The PDK used here is IHP SG13G2 with a modified .lib file: the timing, capacitance and power values were changed, while the .lef, .gds and wire RC files are unchanged. All results below are for the modified .lib, and differ from what the original PDK gives.

File: src/rtl/cache_plru_unit.sv
// cache_plru_unit
//   Per-set 4-way tree pseudo-LRU store. A lookup in stage 1 returns, one
//   cycle later, the 3 PLRU bits of the held set and the way to evict.
//   Hits and fills from stage 2 update the array every cycle. An update to
//   the set being read is forwarded, so back-to-back accesses see fresh bits.
//
// Ports
//   clk          rising-edge clock
//   rst          asynchronous active-high reset
//   rd_en_i      lookup request (sampled when stall_i=0)
//   rd_set_i     set index of the lookup
//   stall_i      pipeline stall, holds the output stage
//   upd_en_i     access update (hit or fill completion)
//   upd_set_i    set being updated
//   upd_way_i    accessed way: 0=A 1=B 2=C 3=D
//   way_valid_i  valid bits of the looked-up set (output cycle)
//   lru_valid_o  lru_out_o / victim_way_o are meaningful
//   lru_out_o    PLRU bits of the held set
//   victim_way_o way to evict for the held set
//
// PLRU encoding: bit2 = root (0 -> A/B pair is LRU, 1 -> C/D pair is LRU),
// bit1 = LRU within A/B (0=A), bit0 = LRU within C/D (0=C).

module cache_plru_unit #(
  parameter int NUM_SETS = 16,
  parameter int SET_W    = 4,
  parameter int LRU_W    = 3
) (
  input  logic             clk,
  input  logic             rst,
  input  logic             rd_en_i,
  input  logic [SET_W-1:0] rd_set_i,
  input  logic             stall_i,
  input  logic             upd_en_i,
  input  logic [SET_W-1:0] upd_set_i,
  input  logic [1:0]       upd_way_i,
  input  logic [3:0]       way_valid_i,
  output logic             lru_valid_o,
  output logic [LRU_W-1:0] lru_out_o,
  output logic [1:0]       victim_way_o
);

  logic [LRU_W-1:0] lru_q [NUM_SETS];

  logic [SET_W-1:0] held_set_q, held_set_d;
  logic             lru_valid_q, lru_valid_d;
  logic [LRU_W-1:0] lru_out_q, lru_out_d;

  logic [LRU_W-1:0] upd_bits;
  logic [LRU_W-1:0] rd_bits;

  // Point the touched path away from the accessed way; the bit of the
  // opposite pair is left as it was.
  function automatic logic [LRU_W-1:0] touch(input logic [LRU_W-1:0] cur,
                                             input logic [1:0]       way);
    logic [LRU_W-1:0] nxt;
    nxt = cur;
    case (way)
      2'd0:    begin nxt[2] = 1'b1; nxt[1] = 1'b1; end
      2'd1:    begin nxt[2] = 1'b1; nxt[1] = 1'b0; end
      2'd2:    begin nxt[2] = 1'b0; nxt[0] = 1'b1; end
      default: begin nxt[2] = 1'b0; nxt[0] = 1'b0; end
    endcase
    return nxt;
  endfunction

  assign upd_bits = touch(lru_q[upd_set_i], upd_way_i);

  // Read port sees the value the array will hold after this edge.
  assign rd_bits = (upd_en_i && (upd_set_i == rd_set_i)) ? upd_bits
                                                         : lru_q[rd_set_i];

  // PLRU array: updates commit regardless of stall or lookup activity.
  always_ff @(posedge clk or posedge rst) begin
    if (rst) begin
      for (int i = 0; i < NUM_SETS; i++) begin
        lru_q[i] <= '0;
      end
    end else if (upd_en_i) begin
      lru_q[upd_set_i] <= upd_bits;
    end
  end

  // Output stage next state. While stalled only a refresh of the held set
  // is allowed so the stage-2 consumer never sees stale bits.
  always_comb begin
    held_set_d  = held_set_q;
    lru_valid_d = lru_valid_q;
    lru_out_d   = lru_out_q;
    if (!stall_i) begin
      held_set_d  = rd_set_i;
      lru_valid_d = rd_en_i;
      lru_out_d   = rd_bits;
    end else if (upd_en_i && (upd_set_i == held_set_q)) begin
      lru_out_d = upd_bits;
    end
  end

  always_ff @(posedge clk or posedge rst) begin
    if (rst) begin
      held_set_q  <= '0;
      lru_valid_q <= 1'b0;
      lru_out_q   <= '0;
    end else begin
      held_set_q  <= held_set_d;
      lru_valid_q <= lru_valid_d;
      lru_out_q   <= lru_out_d;
    end
  end

  // Invalid ways are filled first (lowest index wins); otherwise follow
  // the tree to the LRU leaf.
  always_comb begin
    victim_way_o = 2'd0;
    if (!way_valid_i[0]) begin
      victim_way_o = 2'd0;
    end else if (!way_valid_i[1]) begin
      victim_way_o = 2'd1;
    end else if (!way_valid_i[2]) begin
      victim_way_o = 2'd2;
    end else if (!way_valid_i[3]) begin
      victim_way_o = 2'd3;
    end else if (!lru_out_q[2]) begin
      victim_way_o = {1'b0, lru_out_q[1]};
    end else begin
      victim_way_o = {1'b1, lru_out_q[0]};
    end
  end

  assign lru_valid_o = lru_valid_q;
  assign lru_out_o   = lru_out_q;

endmodule

File: config.mk
export PLATFORM = ihp-sg13g2
export DESIGN_NAME = cache_plru_unit
export DESIGN_NICKNAME = d
export VERILOG_FILES = /design/src/rtl/cache_plru_unit.sv
export SDC_FILE = /design/constraint.sdc
export NUM_CORES = 1
export LEC_CHECK = 0
export BUFFER_PORTS_ARGS = -buffer_cell sg13g2_buf_1
export CAP_MARGIN = 20
export CORE_ASPECT_RATIO = 0.5
export CORE_UTILIZATION = 60
export DETAILED_ROUTE_END_ITERATION = 10
export LIB_FILES = /design/modified/sg13g2_stdcell_typ_1p20V_25C.lib
export PLACE_DENSITY = 0.83
export SLEW_MARGIN = 20
export SYNTH_ARGS = -nofsm -noshare
export SYNTH_HDL_FRONTEND = slang
export SYNTH_SLANG_ARGS = --single-unit
File: constraint.sdc
create_clock -name clk -period 3 [get_ports clk]
set_clock_uncertainty 0.2 [all_clocks]
set_input_delay 0.15 -clock clk [delete_from_list [all_inputs] [get_ports clk]]
set_output_delay 0.15 -clock clk [all_outputs]
set_load 0.02 [all_outputs]
File: ihp-sg13g2_excerpts/config.mk
# Some lines of ihp-sg13g2/config.mk
# The design's config.mk overrides what is set with ?=.
export DONT_USE_CELLS += \
sg13g2_lgcp_1 \
sg13g2_sighold \
sg13g2_slgcp_1 \
sg13g2_dfrbp_2
export IO_PLACER_V ?= Metal2
export IO_PLACER_H ?= Metal3
export CORE_MARGIN ?= 17.5
export PLACE_DENSITY ?= 0.65
export MIN_ROUTING_LAYER    ?= Metal2
export MAX_ROUTING_LAYER    ?= Metal5
File: ihp-sg13g2_excerpts/tech.lef
# Some lines of ihp-sg13g2/lef/sg13g2_tech.lef
LAYER Metal1
  TYPE ROUTING ;
  DIRECTION HORIZONTAL ;
  PITCH 0.42 ;
  WIDTH 0.16 ;
END Metal1
LAYER Metal2
  TYPE ROUTING ;
  DIRECTION VERTICAL ;
  PITCH 0.48 ;
  WIDTH 0.20 ;
END Metal2
LAYER Metal3
  TYPE ROUTING ;
  DIRECTION HORIZONTAL ;
  PITCH 0.42 ;
  WIDTH 0.20 ;
END Metal3
LAYER Metal4
  TYPE ROUTING ;
  DIRECTION VERTICAL ;
  PITCH 0.48 ;
  WIDTH 0.20 ;
END Metal4
LAYER Metal5
  TYPE ROUTING ;
  DIRECTION HORIZONTAL ;
  PITCH 0.42 ;
  WIDTH 0.20 ;
END Metal5
# Some lines of ihp-sg13g2/lef/sg13g2_stdcell.lef
SITE CoreSite
  CLASS CORE ;
  SIZE 0.48 BY 3.78 ;
END CoreSite
File: ihp-sg13g2_excerpts/setRC.tcl
# Some lines of ihp-sg13g2/setRC.tcl
# kohm/um and pF/um, for estimates until the routed wires are extracted.
set_layer_rc -layer Metal2 -resistance 2.53519E-03 -capacitance 1.69121E-04
set_layer_rc -layer Metal3 -resistance 1.54329E-03 -capacitance 1.82832E-04
set_layer_rc -layer Metal4 -resistance 6.31424E-04 -capacitance 1.66454E-04
set_layer_rc -layer Metal5 -resistance 6.84051E-04 -capacitance 8.57431E-05
set_wire_rc -signal -resistance 2.07259E-03 -capacitance 1.73072E-04
set_wire_rc -clock -resistance 2.48603E-03 -capacitance 1.44812E-04
File: ihp-sg13g2_excerpts/modified/cells.lib
/* modified .lib: these are not the original PDK's values */
/* Excerpt of the modified library that the flow read. It holds, for a selection of cell families,
   the type with the most total area after synthesis of the first run. It also covers part of the
   worst setup path after synthesis of the first run. Some of that path's arcs have their delay
   table, with only the index points near the path's slews and loads. Of an arc's conditions, only
   those that set its delay on the path are kept. The other tables are samples, cut to their first
   index points. Other cells, attributes and tables are omitted. */
/* /design/modified/sg13g2_stdcell_typ_1p20V_25C.lib (modified) */
library (sg13g2_stdcell_typ_1p20V_25C) {
  delay_model : table_lookup;
  capacitive_load_unit (1,pf);
  leakage_power_unit : "1pW";
  time_unit : "1ns";
  voltage_unit : "1V";
  nom_voltage : 1.2;
  power_lut_template (POWER_7x7ds1) {
    variable_1 : input_transition_time;
    variable_2 : total_output_net_capacitance;
  }
  lu_table_template (TIMING_DELAY_7x7ds1) {
    variable_1 : input_net_transition;
    variable_2 : total_output_net_capacitance;
  }
  power_lut_template (passive_POWER_7x1ds1) {
    variable_1 : input_transition_time;
  }
  cell (sg13g2_a21o_1) {
    area : 12.7008;
    pin (X) {
      direction : "output";
      function : "((A1*A2)+B1)";
      max_capacitance : 0.3;
      timing () {
        related_pin : "A1";
        timing_sense : positive_unate;
        timing_type : combinational;
        when : "!B1";
        cell_rise (TIMING_DELAY_7x7ds1) {
          index_1 ("0.0186, 0.0966, 0.174");
          index_2 ("0.001, 0.0234");
          values ( \
            "0.0743072, 0.139343", \
            "0.107312, 0.172462", \
            "0.130702, 0.196886" \
          );
        }
      }
    }
    pin (A1) {
      direction : "input";
      capacitance : 0.00339697;
      rise_capacitance : 0.00338748;
      fall_capacitance : 0.00340649;
    }
    pin (A2) {
      direction : "input";
      capacitance : 0.00350918;
      rise_capacitance : 0.00356424;
      fall_capacitance : 0.0034541;
    }
    pin (B1) {
      direction : "input";
      capacitance : 0.00328954;
      rise_capacitance : 0.00336995;
      fall_capacitance : 0.00320914;
    }
  }
  cell (sg13g2_a21oi_1) {
    area : 9.072;
    cell_leakage_power : 87.0025;
    pin (Y) {
      direction : "output";
      function : "!((A1*A2)+B1)";
      max_capacitance : 0.3;
    }
    pin (A1) {
      direction : "input";
      capacitance : 0.0037674;
      rise_capacitance : 0.0037324;
      fall_capacitance : 0.0038024;
    }
    pin (A2) {
      direction : "input";
      capacitance : 0.00381186;
      rise_capacitance : 0.00386977;
      fall_capacitance : 0.00375395;
    }
    pin (B1) {
      direction : "input";
      capacitance : 0.00359786;
      rise_capacitance : 0.003686;
      fall_capacitance : 0.00350974;
    }
  }
  cell (sg13g2_and3_1) {
    area : 12.7008;
    cell_leakage_power : 114.396;
    pin (X) {
      direction : "output";
      function : "(A*B*C)";
      max_capacitance : 0.3;
      timing () {
        related_pin : "C";
        timing_sense : positive_unate;
        timing_type : combinational;
        cell_fall (TIMING_DELAY_7x7ds1) {
          index_1 ("0.0186, 0.0966");
          index_2 ("0.001, 0.0234");
          values ( \
            "0.0428574, 0.079241", \
            "0.0667108, 0.10354" \
          );
        }
      }
    }
    pin (A) {
      direction : "input";
      capacitance : 0.00370215;
      rise_capacitance : 0.00369176;
      fall_capacitance : 0.00371253;
    }
    pin (B) {
      direction : "input";
      capacitance : 0.00367104;
      rise_capacitance : 0.00373253;
      fall_capacitance : 0.00360954;
    }
    pin (C) {
      direction : "input";
      capacitance : 0.00368282;
      rise_capacitance : 0.00376185;
      fall_capacitance : 0.00360379;
    }
  }
  cell (sg13g2_buf_16) {
    area : 45.36;
    cell_leakage_power : 1357.68;
    pin (X) {
      direction : "output";
      function : "A";
      max_capacitance : 4.8;
      internal_power () {
        related_pin : "A";
        rise_power (POWER_7x7ds1) {
          index_1 ("0.0186, 0.0966");
          index_2 ("0.001, 0.3744");
          values ( \
            "0.0908269, 0.101075", \
            "0.0893987, 0.0965119" \
          );
        }
      }
    }
    pin (A) {
      direction : "input";
      capacitance : 0.0161974;
      rise_capacitance : 0.016469;
      fall_capacitance : 0.0159258;
    }
  }
  cell (sg13g2_buf_8) {
    area : 23.5872;
    pin (X) {
      direction : "output";
      function : "A";
      max_capacitance : 2.4;
      timing () {
        related_pin : "A";
        timing_sense : positive_unate;
        timing_type : combinational;
        cell_rise (TIMING_DELAY_7x7ds1) {
          index_1 ("0.0186, 0.0966, 0.174, 0.3294");
          index_2 ("0.001, 0.1872");
          values ( \
            "0.0653684, 0.150592", \
            "0.109604, 0.196203", \
            "0.138383, 0.22728", \
            "0.179997, 0.274116" \
          );
        }
      }
    }
    pin (A) {
      direction : "input";
      capacitance : 0.00813749;
      rise_capacitance : 0.00827341;
      fall_capacitance : 0.00800158;
    }
  }
  cell (sg13g2_dfrbpq_1) {
    area : 48.9888;
    cell_leakage_power : 684.091;
    pin (Q) {
      direction : "output";
      function : "IQ";
      max_capacitance : 0.3;
      timing () {
        related_pin : "CLK";
        timing_sense : non_unate;
        timing_type : rising_edge;
        cell_rise (TIMING_DELAY_7x7ds1) {
          index_1 ("0.0186, 0.0966, 0.174");
          index_2 ("0.001, 0.0234");
          values ( \
            "0.114108, 0.161736", \
            "0.141535, 0.189582", \
            "0.160273, 0.208232" \
          );
        }
      }
    }
    pin (CLK) {
      direction : "input";
      capacitance : 0.0034898;
      rise_capacitance : 0.00374138;
      fall_capacitance : 0.00319628;
      internal_power () {
        rise_power (passive_POWER_7x1ds1) {
          index_1 ("0.0186, 0.0966");
          values ( \
            "0.00740136, 0.00714254" \
          );
        }
      }
    }
    pin (D) {
      direction : "input";
      capacitance : 0.00178872;
      rise_capacitance : 0.00177601;
      fall_capacitance : 0.00180145;
    }
    pin (RESET_B) {
      direction : "input";
      capacitance : 0.00640919;
      rise_capacitance : 0.0064217;
      fall_capacitance : 0.00639876;
    }
    ff (IQ,IQN) {
      clear : "RESET_B'";
      clocked_on : "CLK";
      next_state : "D";
    }
  }
  cell (sg13g2_inv_1) {
    area : 5.4432;
    cell_leakage_power : 74.3438;
    pin (Y) {
      direction : "output";
      function : "!(A)";
      max_capacitance : 0.3;
      timing () {
        related_pin : "A";
        timing_sense : negative_unate;
        timing_type : combinational;
        cell_rise (TIMING_DELAY_7x7ds1) {
          index_1 ("0.0186, 0.0966");
          index_2 ("0.001, 0.0234");
          values ( \
            "0.01748, 0.0721624", \
            "0.0338584, 0.108272" \
          );
        }
      }
    }
    pin (A) {
      direction : "input";
      capacitance : 0.00312552;
      rise_capacitance : 0.00318193;
      fall_capacitance : 0.00306912;
    }
  }
  cell (sg13g2_mux2_1) {
    area : 18.144;
    cell_leakage_power : 243.876;
    pin (X) {
      direction : "output";
      function : "(!S*A0)+(S*A1)";
      max_capacitance : 0.3;
      timing () {
        related_pin : "A0";
        timing_sense : positive_unate;
        timing_type : combinational;
        cell_rise (TIMING_DELAY_7x7ds1) {
          index_1 ("0.0186, 0.0966");
          index_2 ("0.001, 0.0234");
          values ( \
            "0.068431, 0.1296", \
            "0.0991918, 0.160649" \
          );
        }
      }
      internal_power () {
        related_pin : "S";
        rise_power (POWER_7x7ds1) {
          index_1 ("0.0186, 0.0966");
          index_2 ("0.001, 0.0234, 0.039");
          values ( \
            "0.0109829, 0.0114434, 0.0114767", \
            "0.0108724, 0.0113095, 0.0113802" \
          );
        }
      }
    }
    pin (A0) {
      direction : "input";
      capacitance : 0.00311422;
      rise_capacitance : 0.00316177;
      fall_capacitance : 0.00306665;
    }
    pin (A1) {
      direction : "input";
      capacitance : 0.00323076;
      rise_capacitance : 0.00327813;
      fall_capacitance : 0.0031834;
    }
    pin (S) {
      direction : "input";
      capacitance : 0.00565635;
      rise_capacitance : 0.00570818;
      fall_capacitance : 0.00560451;
    }
  }
  cell (sg13g2_nand2_1) {
    area : 7.2576;
    cell_leakage_power : 122.681;
    pin (Y) {
      direction : "output";
      function : "!(A*B)";
      max_capacitance : 0.3;
      timing () {
        related_pin : "A";
        timing_sense : negative_unate;
        timing_type : combinational;
        cell_rise (TIMING_DELAY_7x7ds1) {
          index_1 ("0.0186, 0.0966");
          index_2 ("0.001, 0.0234");
          values ( \
            "0.0265801, 0.101627", \
            "0.0511356, 0.15153" \
          );
        }
      }
    }
    pin (A) {
      direction : "input";
      capacitance : 0.00285707;
      rise_capacitance : 0.00289836;
      fall_capacitance : 0.00281578;
    }
    pin (B) {
      direction : "input";
      capacitance : 0.00294834;
      rise_capacitance : 0.00306507;
      fall_capacitance : 0.0028316;
    }
  }
  cell (sg13g2_nor2_1) {
    area : 7.2576;
    cell_leakage_power : 120.239;
    pin (Y) {
      direction : "output";
      function : "!(A+B)";
      max_capacitance : 0.3;
    }
    pin (A) {
      direction : "input";
      capacitance : 0.00343597;
      rise_capacitance : 0.00340376;
      fall_capacitance : 0.00346817;
    }
    pin (B) {
      direction : "input";
      capacitance : 0.00329854;
      rise_capacitance : 0.00338183;
      fall_capacitance : 0.00321523;
    }
  }
  cell (sg13g2_nor2b_2) {
    area : 12.7008;
    pin (Y) {
      direction : "output";
      function : "!(A+!B_N)";
      max_capacitance : 0.6;
      timing () {
        related_pin : "B_N";
        timing_sense : positive_unate;
        timing_type : combinational;
        cell_rise (TIMING_DELAY_7x7ds1) {
          index_1 ("0.0186, 0.0966");
          index_2 ("0.001, 0.0468");
          values ( \
            "0.0581324, 0.158347", \
            "0.0862722, 0.186574" \
          );
        }
      }
    }
    pin (A) {
      direction : "input";
      capacitance : 0.00640896;
      rise_capacitance : 0.00658562;
      fall_capacitance : 0.00623232;
    }
    pin (B_N) {
      direction : "input";
      capacitance : 0.00302893;
      rise_capacitance : 0.00307927;
      fall_capacitance : 0.00297859;
    }
  }
  cell (sg13g2_o21ai_1) {
    area : 9.072;
    cell_leakage_power : 113.976;
    pin (Y) {
      direction : "output";
      function : "!((A1+A2)*B1)";
      max_capacitance : 0.3;
      timing () {
        related_pin : "A1";
        timing_sense : negative_unate;
        timing_type : combinational;
        cell_rise (TIMING_DELAY_7x7ds1) {
          index_1 ("0.0186, 0.0966");
          index_2 ("0.001, 0.0234");
          values ( \
            "0.0461206, 0.154303", \
            "0.0657903, 0.176662" \
          );
        }
      }
    }
    pin (A1) {
      direction : "input";
      capacitance : 0.00374242;
      rise_capacitance : 0.00384524;
      fall_capacitance : 0.0036396;
    }
    pin (A2) {
      direction : "input";
      capacitance : 0.00370807;
      rise_capacitance : 0.00391557;
      fall_capacitance : 0.00350056;
    }
    pin (B1) {
      direction : "input";
      capacitance : 0.00356269;
      rise_capacitance : 0.00366258;
      fall_capacitance : 0.0034628;
    }
  }
  cell (sg13g2_xor2_1) {
    area : 14.5152;
    cell_leakage_power : 245.807;
    pin (X) {
      direction : "output";
      function : "(A^B)";
      max_capacitance : 0.3;
      timing () {
        related_pin : "A";
        timing_sense : non_unate;
        timing_type : combinational;
        cell_rise (TIMING_DELAY_7x7ds1) {
          index_1 ("0.0186, 0.0966, 0.174");
          index_2 ("0.001, 0.0234, 0.039");
          values ( \
            "0.046981, 0.152534, 0.224826", \
            "0.0698717, 0.179014, 0.251542", \
            "0.08388, 0.201304, 0.274439" \
          );
        }
      }
    }
    pin (A) {
      direction : "input";
      capacitance : 0.00683687;
      rise_capacitance : 0.00691824;
      fall_capacitance : 0.00675549;
    }
    pin (B) {
      direction : "input";
      capacitance : 0.00611138;
      rise_capacitance : 0.00620796;
      fall_capacitance : 0.0060148;
    }
  }
}
(results with the modified .lib)
# Use of the excerpt's cells after synthesis of the first run

Instances and area:

| library cell                  | count | area of all instances (um^2) |
|---|---|---|
| dfrbpq_1                      | 56    | 2743.4 |
| mux2_1                        | 56    | 1016.1 |
| buf_16                        | 4     | 181.4 |
| nor2_1                        | 22    | 159.7 |
| buf_8                         | 5     | 117.9 |
| xor2_1                        | 8     | 116.1 |
| a21oi_1                       | 10    | 90.7 |
| nand2_1                       | 11    | 79.8 |
| o21ai_1                       | 6     | 54.4 |
| a21o_1                        | 4     | 50.8 |
| and3_1                        | 3     | 38.1 |
| inv_1                         | 6     | 32.7 |
| nor2b_2                       | 1     | 12.7 |
| types not in the excerpt (13) | 62    | 1066.6 |
| all cells                     | 254   | 5760.5 |

# Cell delays on the worst setup path before layout of the first run

OpenSTA, ideal clock, no wires.

Kind: input to register
Arrival at the input port: 0.1500 ns

Arcs:

| library cell | arc    | edges      | slew at the input (ns) | fanout | output load (pF) | cell delay (ns) | output arrival (ns) |
|---|---|---|---|---|---|---|---|
| buf_16       | A->X   | rise->rise | 0.0000                 | 4      | 0.0419           | 0.0644          | 0.2144 |
| buf_16       | A->X   | rise->rise | 0.0275                 | 10     | 0.0421           | 0.0801          | 0.2945 |
| nor2b_2      | B_N->Y | rise->rise | 0.0290                 | 3      | 0.0106           | 0.0829          | 0.3774 |
| a22oi_1      | B2->Y  | rise->fall | 0.0461                 | 1      | 0.0036           | 0.0507          | 0.4281 |
| and3_1       | C->X   | fall->fall | 0.0550                 | 1      | 0.0037           | 0.0584          | 0.4864 |
| a221oi_1     | B2->Y  | fall->rise | 0.0156                 | 1      | 0.0083           | 0.1573          | 0.6438 |
| buf_8        | A->X   | rise->rise | 0.1577                 | 8      | 0.0390           | 0.1503          | 0.7941 |
| buf_16       | A->X   | rise->rise | 0.0453                 | 10     | 0.0329           | 0.0880          | 0.8821 |
| a21o_1       | A1->X  | rise->rise | 0.0274                 | 1      | 0.0018           | 0.0803          | 0.9624 |

Arrival: 0.9624 ns
Required time: 2.7150 ns
Slack: 1.7526 ns

(results with the modified .lib)
==> out/metrics.yaml, run 1 <==
path_class: "input pin to flip-flop"
place_congestion: 0.515
placedInstanceArea_sq_um: 5750
synth.yosys.seq_area_share_pct: 47.6
power_report.internal_total_mw: 1.23
synth_top_area_share_pct: 47.6
share_seq_of_total_power_pct: 56.6
setup_viol: 0
wl_metal2_um: 4760
clock_tree.buffer_depth: 2
synth.area.top_cells: "sg13g2_dfrbpq_1 (48%), sg13g2_mux2_1 (18%), sg13g2_mux4_1 (11%)"
worst-r2r-cell-count: 5
global_route_wire_length_before_repair_um: 16100
core_sq_um: 8880
gr-usage-all-layers_pct: 7.91
max_fanout_violation_count: 0
worst_path_cell_trace: "dlygate4sd3_1 -> buf_1 -> buf_1 -> mux4_1 -> nand2_1 -> a221oi_1 -> buf_1 -> mux2_1"
ys_seq_elements: 56
clk_transition_reported_paths_ns: 0.06
diodes: 0
cell_with_the_biggest_individual_delay_on_the_critical_path: "sg13g2_a221oi_1"
initial_utilization_pct: 64.8
cts.sinks: 56
worstPathRequired_ns: 3.01
nNetsFinal: 324
worst_setup_path_start_kind: "input pin"
cts-htree-levels: 3
total_switching_power_mw: 0.436
portBuffers: 24
total_leakage_power_nw: 231
crit_path_end: "lru_q[18]$_DFFE_PP0P_"
regToRegEndpoint: "lru_q[18]$_DFFE_PP0P_"
syn_area_per_cell_sq_um: 22.7
design.portCount: 25
postSynthCellCount: 254
vdd_drop_max_mv: 2.04
hold_viol: 0
cp_slowest_stage_delay_ns: 0.44
crit_path_frequent_cell: "sg13g2_buf_1"
report.final.slew_viol_count: 0
post_cts_resized: 0
cts_buffers: 9
grt.overflow.total: 0
p_comb_share_pct: 24.8
largest_net_degree_at_the_start_of_global_routing: 9
power_density_nw_per_um2: 278
cts_setup_buffers: 0
syn-num-nets: 273
detailroute.via_count: 2186
worst_ep_arrival_time_ns: 2.16
final_cycle_share_pct: 71.8
wl_metal3_um: 4880
synthDistinctLibCells: 26
clk_root_buffer_cell: "sg13g2_buf_4"
worstSetupEndpointType: "flip-flop"
clkLatencyLatePin_ns: 0.29
sw_frac_of_total_pct: 26.2
reg2reg_slack_ns: 1.42
ant_nets: 0
rsz0062_at_grt: "no"
num_tap_cells: 0
setup_tns_ns: 0
die_height_um: 104
layout.cell_area.non_filler_sq_um: 5990
result_of_the_run: "completed"
chipWidth_um: 174
dp_hpwl_um: 8050
cp_max_fo: 8
holdBufCountCts: 7
area.growth.synth_to_final_pct: 4.06
slew_headroom_pct: 80.2
routedWlPerCell_um: 33.3
maxCapViolations: 0
cp-startpoint: "upd_set_i[0]"
grt_antenna_before_repair: 0
grt_pass1_vias: 2366
netlist.top_cell.by_area: "sg13g2_dfrbpq_1"
dieArea_sq_um: 18100
synth-warning-count: 1
hold_path_depth: 2
drt-initial-drc-count: 183
worstHoldPathType: "flip-flop to flip-flop"
detail_route.drc_violations: 0
first_pass_iters: 4
cts_tree: "done"
max_clock_freq_ghz: 0.464
std_cell_rows: 17
post_drt_via_cell_ratio: 7.21
wl_um: 10100
worst-slew-pin-transition_ns: 0.497
clkPwrFrac_pct: 18.6
syn-cell-area_sq_um: 5760
post_route_cells_drive_above_1_share_pct: 3.63
metal4WireLength_um: 352
final_period_minus_worst_setup_slack_ns: 2.15
r2r-start: "lru_q[24]$_DFFE_PP0P_"
worst max-delay path, delay by kind of cell:
family | cells | cell delay (ns)
simple gates | 1 | 0.09
buf+inv | 4 | 1.13
compound gates | 1 | 0.44
mux | 2 | 0.35
flip-flops by register name, summed over array words and instances (netlist names):
name / cells
held_set_q: 4
lru_valid_o: 1
lru_q: 48
lru_out_o: 3
Yosys cell counts:
master           instances
sg13g2_nand3b_1          1
sg13g2_nand3_1           2
sg13g2_and3_1            3
sg13g2_nand2_1          11
sg13g2_xor2_1            8
sg13g2_a221oi_1          5
sg13g2_inv_1             6
sg13g2_nor2b_1           7
sg13g2_and2_1            2
sg13g2_a21oi_1          10
sg13g2_buf_4             1
sg13g2_buf_2             5
sg13g2_nor2b_2           1
sg13g2_a22oi_1           6
sg13g2_a21o_1            4
sg13g2_buf_16            4
sg13g2_mux4_1           16
sg13g2_nor2_1           22
sg13g2_buf_8             5
sg13g2_nand2b_1          6
sg13g2_o21ai_1           6
sg13g2_mux2_1           56
sg13g2_dfrbpq_1         56
sg13g2_inv_2             1
sg13g2_nor3_1            7
sg13g2_buf_1             3
through the flow:
step	utilization, %	worst slack (ns)	total power, mW	hold WS (ns)	std cells
after floorplan	-	1.50	1.28	0.00419	254
after global placement	64.7	0.955	1.34	0.0132	287
after detailed placement	64.7	0.848	1.35	0.0199	287
after CTS	67.5	0.855	1.67	0.0261	303
after global routing	67.5	0.702	1.74	0.0328	303
final	67.5	0.846	1.66	0.0296	303
cells in the final DEF, fill, tap and decap left out, drive strengths merged:
master / n
nand2b: 6
a221oi: 5
mux2: 56
nand3: 2
nor3: 7
dlygate4sd3: 7
nand2: 11
o21ai: 6
dfrbpq: 56
buf: 60
xor2: 8
a21oi: 10
mux4: 16
and3: 3
nand3b: 1
nor2b: 8
and2: 2
a22oi: 6
nor2: 22
a21o: 4
inv: 7
layer usage:
metal	part of all wire (%)	track usage [%]	up-vias
Metal5	0.95	0.211	-
Metal4	3.5	0.0776	4
Metal3	48	13.3	51
Metal2	47	18.7	1051
Metal1	-	-	1080
power by group through the flow:
stage / sequential [mW] / clock (mW) / combinational [mW]
3_5_place_dp: 0.952 / 0 / 0.402
6_report: 0.942 / 0.310 / 0.413
3_3_place_gp: 0.948 / 0 / 0.388
2_1_floorplan: 0.920 / 0 / 0.356
4_1_cts: 0.941 / 0.315 / 0.412
5_1_grt: 0.959 / 0.342 / 0.441
cell type report:
| class | instances | area, sq um |
|---|---|---|
| Multi-Input combinational cell | 173 | 2600 |
| Inverter | 7 | 39.9 |
| Sequential cell | 56 | 2740 |
| Clock buffer | 9 | 131 |
| Fill cell | 392 | 2890 |
| Timing Repair Buffer | 58 | 484 |
kinds of logic after synthesis:
family | synth area share [%]
AOI/OAI and AO/OA | 5.79
DFF | 47.6
xor gates and xnor gates | 2.02
and+or+nand+nor | 9.04
buffers and inverters | 7.31
muxes | 28.2
worst min-delay path by stage:
stage                                      endpoint  slack [ns]                   from
after floorplan               lru_q[14]$_DFFE_PP0P_       0.004  lru_q[14]$_DFFE_PP0P_
after global placement        lru_q[17]$_DFFE_PP0P_        0.01  lru_q[17]$_DFFE_PP0P_
after detailed placement      lru_q[17]$_DFFE_PP0P_        0.02  lru_q[17]$_DFFE_PP0P_
after CTS                 held_set_q[2]$_DFFE_PP0N_        0.03            rd_set_i[2]
after global routing      held_set_q[2]$_DFFE_PP0N_        0.03            rd_set_i[2]
final                         lru_q[14]$_DFFE_PP0P_        0.03  lru_q[14]$_DFFE_PP0P_
Power figures use the tool's default switching activity.
==> inputs of run 2 (changes only) <==
Settings changed: ABC_AREA set to 1, CORE_UTILIZATION 60 to 55, PLACE_DENSITY 0.83 to 0.79.
Clock period 3 ns to 1.8 ns, I/O delays scaled along.
(results with the modified .lib)
==> run 2 against run 1 <==
Effect of this change:
- non-clock buffer count rose by 3
- final cell count rose by 78%
- total power up 71%
- worst setup slack worse by 0.53 ns
- largest cell class is now multi-input gates
- sequential share of layout area down 5.8 points
- via count up 48%
- clock power rose to 2.5 times the previous value
- synthesized area increased by 12%
- synthesized cell count up 93%
- routed wire length is 27% higher
- critical path depth rose by 2
==> out/metrics.yaml, run 2 <==
core_sq_um: 11000  # +23%
most-common-layout-cells: "sg13g2_nor2_1 (133), sg13g2_inv_1 (75), sg13g2_o21ai_1 (58), sg13g2_dfrbpq_1 (56)"
hold_viol: 0  # unchanged
wl_metal3_um: 6850  # +40%
total_leakage_power_nw: 304  # +31%
chipWidth_um: 188  # +8.5%
synth.area.top_cells: "sg13g2_dfrbpq_1 (42%), sg13g2_nor2_1 (15%), sg13g2_o21ai_1 (8.1%)"
cts_setup_buffers: 0  # unchanged
nNetsFinal: 560  # +73%
post_drt_via_cell_ratio: 6.00  # -17%
result_of_the_run: "completed"
cts_tree: "done"
syn_area_per_cell_sq_um: 13.2  # -42%
metal4WireLength_um: 396  # +13%
setup_viol: 0  # unchanged
clkLatencyLatePin_ns: 0.22  # -0.07 ns
post_route_cells_drive_above_1_share_pct: 11.1  # +7.5 points
worst_ep_arrival_time_ns: 1.41  # -0.75 ns
worstPathRequired_ns: 1.73  # -1.28 ns
syn-num-nets: 508  # +86%
synthDistinctLibCells: 28  # +7.7%
largest_register_ffs: 48  # unchanged
initial_utilization_pct: 59.0  # -5.9 points
vdd_drop_max_mv: 3.68  # +80%
reg2reg_slack_ns: 0.59  # -0.83 ns
first_pass_iters: 4  # unchanged
global_route_wire_length_before_repair_um: 20800  # +29%
postSynthCellCount: 489  # +93%
grt.overflow.total: 0  # unchanged
synth-warning-count: 1  # unchanged
final_period_minus_worst_setup_slack_ns: 1.48
dp_hpwl_um: 10200  # +26%
worst_setup_path_start_kind: "input pin"
max_fanout_violation_count: 0  # unchanged
num_tap_cells: 0  # unchanged
ys_seq_elements: 56  # unchanged
place_congestion: 0.526  # +2.0%
pre_cts_slack_ns: 0.189  # -0.659 ns
ant_nets: 0  # unchanged
setup_tns_ns: 0  # unchanged
drt-initial-drc-count: 167  # -8.7%
cts_buffers: 9  # unchanged
gr-usage-all-layers_pct: 8.64  # +0.73 points
power_density_nw_per_um2: 414  # +49%
cts-htree-levels: 3  # unchanged
dieArea_sq_um: 21000  # +16%
synth_top_area_share_pct: 42.4  # -5.2 points
rsz0062_at_grt: "no"
worstSetupEndpointType: "flip-flop"
synth.yosys.seq_area_share_pct: 42.4  # -5.2 points
cp_max_fo: 6  # -2
final_cycle_share_pct: 82.3
most_instantiated_flip_flop_cell_in_the_synthesis_netlist: "sg13g2_dfrbpq_1"
layout_commonest_cell: "sg13g2_nor2_1"
routedWlPerCell_um: 23.7  # -29%
grt_pass1_vias: 3290  # +39%
cts.sinks: 56  # unchanged
slew_headroom_pct: 87.2  # +7.0 points
detailroute.via_count: 3234  # +48%
setup_ws_ns: 0.319  # -0.527 ns
portBuffers: 24  # unchanged
detail_route.drc_violations: 0  # unchanged
area.growth.synth_to_final_pct: 6.09
register_ranked_first_by_flip_flop_count: "lru_q"
syn-cell-area_sq_um: 6470  # +12%
die_height_um: 112  # +7.1%
wl_um: 12800  # +27%
synth.top_cells.by_count: "sg13g2_nor2_1 (133), sg13g2_inv_1 (75), sg13g2_o21ai_1 (58)"
maxCapViolations: 0  # unchanged
max_clock_freq_ghz: 0.675
path_class: "input pin to flip-flop"
clk_root_buffer_cell: "sg13g2_buf_8"
wl_metal2_um: 5460  # +15%
clk_transition_reported_paths_ns: 0.04  # -0.02 ns
clock_tree.buffer_depth: 2  # unchanged
worst-slew-pin-transition_ns: 0.321  # -0.176 ns
diodes: 0  # unchanged
std_cell_rows: 19  # +2
grt_antenna_before_repair: 0  # unchanged
most_frequent_cell_after_synthesis: "sg13g2_nor2_1"
design.portCount: 25  # unchanged
largest_net_degree_at_the_start_of_global_routing: 9  # unchanged
report.final.slew_viol_count: 0  # unchanged
netlist.top_cell.by_area: "sg13g2_dfrbpq_1"
worstHoldPathType: "input pin to async pin"
## run 2: cell types whose count changed after synthesis, moves of 6 or more
cell	previous run	this run
sg13g2_a21oi_1	10	44
sg13g2_inv_1	6	75
sg13g2_mux2_1	56	1
sg13g2_mux4_1	16	0
sg13g2_nand2_1	11	17
sg13g2_nand2b_1	6	0
sg13g2_nor2_1	22	133
sg13g2_nor2_2	0	27
sg13g2_nor3_1	7	19
sg13g2_o21ai_1	6	58
sg13g2_xor2_1	8	1
## run 2: repair_timing
action	in CTS	in global routing
endpoints found under the hold margin	5	0
resized for setup	0	0
hold buffers	6	0
endpoints found under the setup margin	0	0
## run 2: logic make-up after synthesis
logic type	synth area share (%)
and+or+nand+nor	29.2
xor gates and xnor gates	0.673
buffers and inverters	12.9
DFF	42.4
muxes	0.281
AOI/OAI and AO/OA	14.5
## run 2: area by class of cell
class	instances	area (sq um)
clock buffer	9	212
fill	599	4100
inverter	79	475
multi-input combinational	334	2890
sequential	56	2740
timing repair buffer	61	543
## run 2: metrics by stage
| step | cells | util, % | total power [mW] | instance area, sq um | hold WS, ns |
|---|---|---|---|---|---|
| after global placement | 524 | 59.7 | 2.03 | 6550 | 0.0165 |
| final | 539 | 62.6 | 2.84 | 6860 | 0.00976 |
| after floorplan | 489 | - | 1.90 | 6470 | -0.00213 |
| after CTS | 539 | 62.6 | 2.84 | 6860 | 0.000437 |
| after global routing | 539 | 62.6 | 2.98 | 6860 | 0.0169 |
| after detailed placement | 524 | 59.7 | 2.04 | 6550 | 0.0190 |
## run 2: routing by layer
layer / part of all wire [%] / up-vias / GRT usage [%]
Metal4: 3.1 / 3 / 0
Metal5: 0.51 / - / 0
Metal3: 54 / 85 / 16.0
Metal2: 43 / 1469 / 18.8
Metal1: - / 1677 / -
## run 2: critical path: stages
cell and delay [ns]:
sg13g2_dlygate4sd3_1 0.42, sg13g2_buf_1 0.16, sg13g2_inv_1 0.10, sg13g2_buf_1 0.23, sg13g2_o21ai_1 0.07, sg13g2_nor2_1 0.07
sg13g2_nor2_2 0.06, sg13g2_nor3_1 0.13, sg13g2_nor2_1 0.05, sg13g2_nor2b_1 0.03
## run 2: final timing paths
path | depth (start not counted) | to | from
hold / removal | 2 | lru_q[9]$_DFFE_PP0P_ | rst
setup / recovery | 10 | lru_out_o[1]$_DFFE_PP0P_ | rd_set_i[3]
setup reg to reg | 11 | lru_q[7]$_DFFE_PP0P_ | lru_q[28]$_DFFE_PP0P_
max in group asynchronous | 3 | lru_q[17]$_DFFE_PP0P_ | rst
hold reg to reg | 2 | lru_q[29]$_DFFE_PP0P_ | lru_q[29]$_DFFE_PP0P_
min in group clk | 5 | lru_q[39]$_DFFE_PP0P_ | upd_way_i[0]
## run 2: power breakdown
group | switching [mW] | internal [mW]
Clock | 0.328 | 0.457
Sequential | 0.114 | 1.33
Combinational | 0.370 | 0.243
==> inputs of run 3 (changes only) <==
Settings changed: CORE_UTILIZATION 55 to 60, PLACE_DENSITY 0.79 to 0.82.
Clock period 1.8 ns to 1.5 ns, I/O delays scaled along.
(results with the modified .lib)
==> run 3 against run 2 <==
Effect of this change:
- register-to-register slack got worse by 0.21 ns
- combinational power up 25%
- critical path depth down 6
- sequential cell count did not move
- total power is 21% higher
- worst hold slack improved by 0.020 ns
- final area increased by 2.0%
- sequential share of layout area is 0.79 points lower
- routed wire length is 2.2% higher
- clock-buffer cell count is the same
- utilization increased by 4.0 points
- largest cell class unchanged
- highest routed layer unchanged
==> out/metrics.yaml, run 3 (same netlist as run 2, synthesis figures left out) <==
setup_viol: 0  # unchanged
ant_nets: 0  # unchanged
multi_input_comb_area_sq_um: 2890  # unchanged
largest_register_ffs: 48  # unchanged
cts_tree: "done"
clk_root_buffer_cell: "sg13g2_buf_8"
p_comb_share_pct: 22.4  # +0.8 points
wl_metal2_um: 5570  # +2.0%
worst_ep_arrival_time_ns: 1.33  # -0.08 ns
cts-htree-levels: 3  # unchanged
cp_slowest_stage_delay_ns: 0.55  # +0.13 ns
slew_headroom_pct: 87.8  # +0.64 points
report.final.slew_viol_count: 0  # unchanged
cell_with_the_biggest_individual_delay_on_the_critical_path: "sg13g2_dlygate4sd3_1"
design.portCount: 25  # unchanged
grt_antenna_before_repair: 0  # unchanged
clk_transition_reported_paths_ns: 0.04  # about the same
worstSetupEndpointType: "flip-flop"
nNetsFinal: 563  # +0.54%
critical_path_buf_inv_count: 3  # -1
busiest_layer: "Metal2"
global_route_wire_length_before_repair_um: 21200  # +1.8%
core_sq_um: 10500  # -4.1%
layout_commonest_cell: "sg13g2_nor2_1"
hold_viol: 0  # unchanged
path_class: "input pin to flip-flop"
clkLatencyLatePin_ns: 0.21  # about the same
place_congestion: 0.515  # -2.1%
result_of_the_run: "completed"
chipWidth_um: 182  # -3.5%
grt_util_metal4_pct: 0.572  # +0.57 points
worst_path_cell_trace: "dlygate4sd3_1 -> buf_1 -> o21ai_1 -> dlygate4sd3_1"
max_fanout_violation_count: 0  # unchanged
largest_net_degree_at_the_start_of_global_routing: 9  # unchanged
share_seq_of_total_power_pct: 50.4  # -0.4 points
drt-initial-drc-count: 213  # +28%
dieArea_sq_um: 19700  # -6.3%
rsz0062_at_grt: "no"
die_height_um: 108  # -2.9%
cts.sinks: 56  # unchanged
crit_path_frequent_cell: "sg13g2_dlygate4sd3_1"
worst-slew-pin-transition_ns: 0.305  # -0.0159 ns
worstHoldPathType: "flip-flop to flip-flop"
fillCellCount: 527  # -12%
post_route_cells_drive_above_1_share_pct: 12.9  # +1.8 points
setup_tns_ns: 0  # unchanged
power_density_nw_per_um2: 490  # +18%
post_drt_via_cell_ratio: 6.07  # +1.2%
grt.overflow.total: 0  # unchanged
cp_max_fo: 7  # +1
wl_metal3_um: 6630  # -3.1%
place_inst: 527  # +0.57%
gr-usage-all-layers_pct: 9.31  # +0.67 points
vdd_drop_max_mv: 5.15  # +40%
diodes: 0  # unchanged
worst_setup_path_start_kind: "input pin"
first_pass_iters: 7  # +3
grt_use_metal2_pct: 20.3  # +1.5 points
dp_hpwl_um: 10200  # +0.62%
routedWlPerCell_um: 24.1  # +1.6%
most-common-layout-cells: "sg13g2_nor2_1 (133), sg13g2_inv_1 (74), sg13g2_o21ai_1 (58), sg13g2_dfrbpq_1 (56), sg13g2_a21oi_1 (44)"
portBuffers: 24  # unchanged
clkPwrFrac_pct: 27.2  # -0.4 points
critical_path.top_delay_family: "buffers and inverters"
initial_utilization_pct: 61.5  # +2.5 points
max_clock_freq_ghz: 0.713
total_leakage_power_nw: 280  # -7.9%
grt_pass1_vias: 3320  # +0.91%
layout.cells.non_filler: 542  # +0.56%
std_cell_rows: 19  # unchanged
register_ranked_first_by_flip_flop_count: "lru_q"
maxCapViolations: 0  # unchanged
detail_route.drc_violations: 0  # unchanged
seq_area_sq_um: 2740  # unchanged
sw_frac_of_total_pct: 28.2  # -0.36 points
num_tap_cells: 0  # unchanged
total_switching_power_mw: 0.968  # +19%
power_report.internal_total_mw: 2.46  # +21%
wl_um: 13100  # +2.2%
grt.metal3_usage_pct: 16.7  # +0.71 points
clock_tree.buffer_depth: 2  # unchanged
detailroute.via_count: 3291  # +1.8%
final_cycle_share_pct: 93.6
cts_buffers: 9  # unchanged
metal4WireLength_um: 784  # +98%
final_period_minus_worst_setup_slack_ns: 1.40
area.growth.synth_to_final_pct: 8.22
worstPathRequired_ns: 1.42  # -0.31 ns
==> run 3: changes by cell type in the layout (fill, tap and decap cells not counted), sizes merged <==
cell,before,now
dlygate4sd3,6,8
buf,64,65
==> run 3: metal layers <==
layer   up-vias  share of wire (%)
Metal1     1679                  -
Metal2     1463                 43
Metal3      143                 51
Metal4        6                6.0
Metal5        -               0.49
==> run 3: worst min-delay path, delay by kind of cell, from the launching register on <==
family / cells / cell delay (ns)
buffers and inverters: 1 / 0.04
AOI/OAI and AO/OA: 1 / 0.04
DFF: 1 / 0.12
==> run 3: final timing paths <==
check / from / end / slack [ns] / cells after the start
min reg2reg: lru_q[8]$_DFFE_PP0P_ / lru_q[8]$_DFFE_PP0P_ / 0.03 / 2
max: stall_i / held_set_q[0]$_DFFE_PP0N_ / 0.1 / 4
max in group asynchronous: rst / lru_q[37]$_DFFE_PP0P_ / 0.31 / 4
min in group asynchronous: rst / lru_q[35]$_DFFE_PP0P_ / 0.41 / 3
min: lru_q[8]$_DFFE_PP0P_ / lru_q[8]$_DFFE_PP0P_ / 0.03 / 2
max reg2reg: lru_q[27]$_DFFE_PP0P_ / lru_q[15]$_DFFE_PP0P_ / 0.38 / 11
==> run 3: repair_timing <==
item	4_1_cts	5_1_grt
endpoints found under the hold margin	6	0
setup buffers	0	0
hold buffers	8	0
resized for setup	0	7
setup endpoints to repair	0	4
==> run 3: area by class of cell <==
class	count	share of cell area, %
multi-input cells	334	41.2
flip-flops and latches	56	39.2
repair buffers	64	9.70
inverters	79	6.82
clock buffers	9	3.03
==> run 3: per-stage QoR <==
stage	area (sq um)	util [%]	hold slack (ns)	setup slack (ns)	power (mW)
after global placement	6630	63.1	0.0177	0.115	2.45
final	7000	66.6	0.0296	0.0966	3.43
after CTS	6970	66.3	0.0130	0.0517	3.42
after floorplan	6470	-	-0.0171	0.0761	2.28
after global routing	7000	66.6	0.0421	0.0210	3.60
after detailed placement	6630	63.1	0.0221	0.0754	2.46
==> run 3: power by group through the flow <==
stage	clock network, mW	logic, mW	registers [mW]
after global routing	0.992	0.854	1.75
after CTS	0.947	0.749	1.72
after floorplan	0	0.574	1.70
after global placement	0	0.710	1.74
after detailed placement	0	0.726	1.74
final	0.933	0.766	1.73
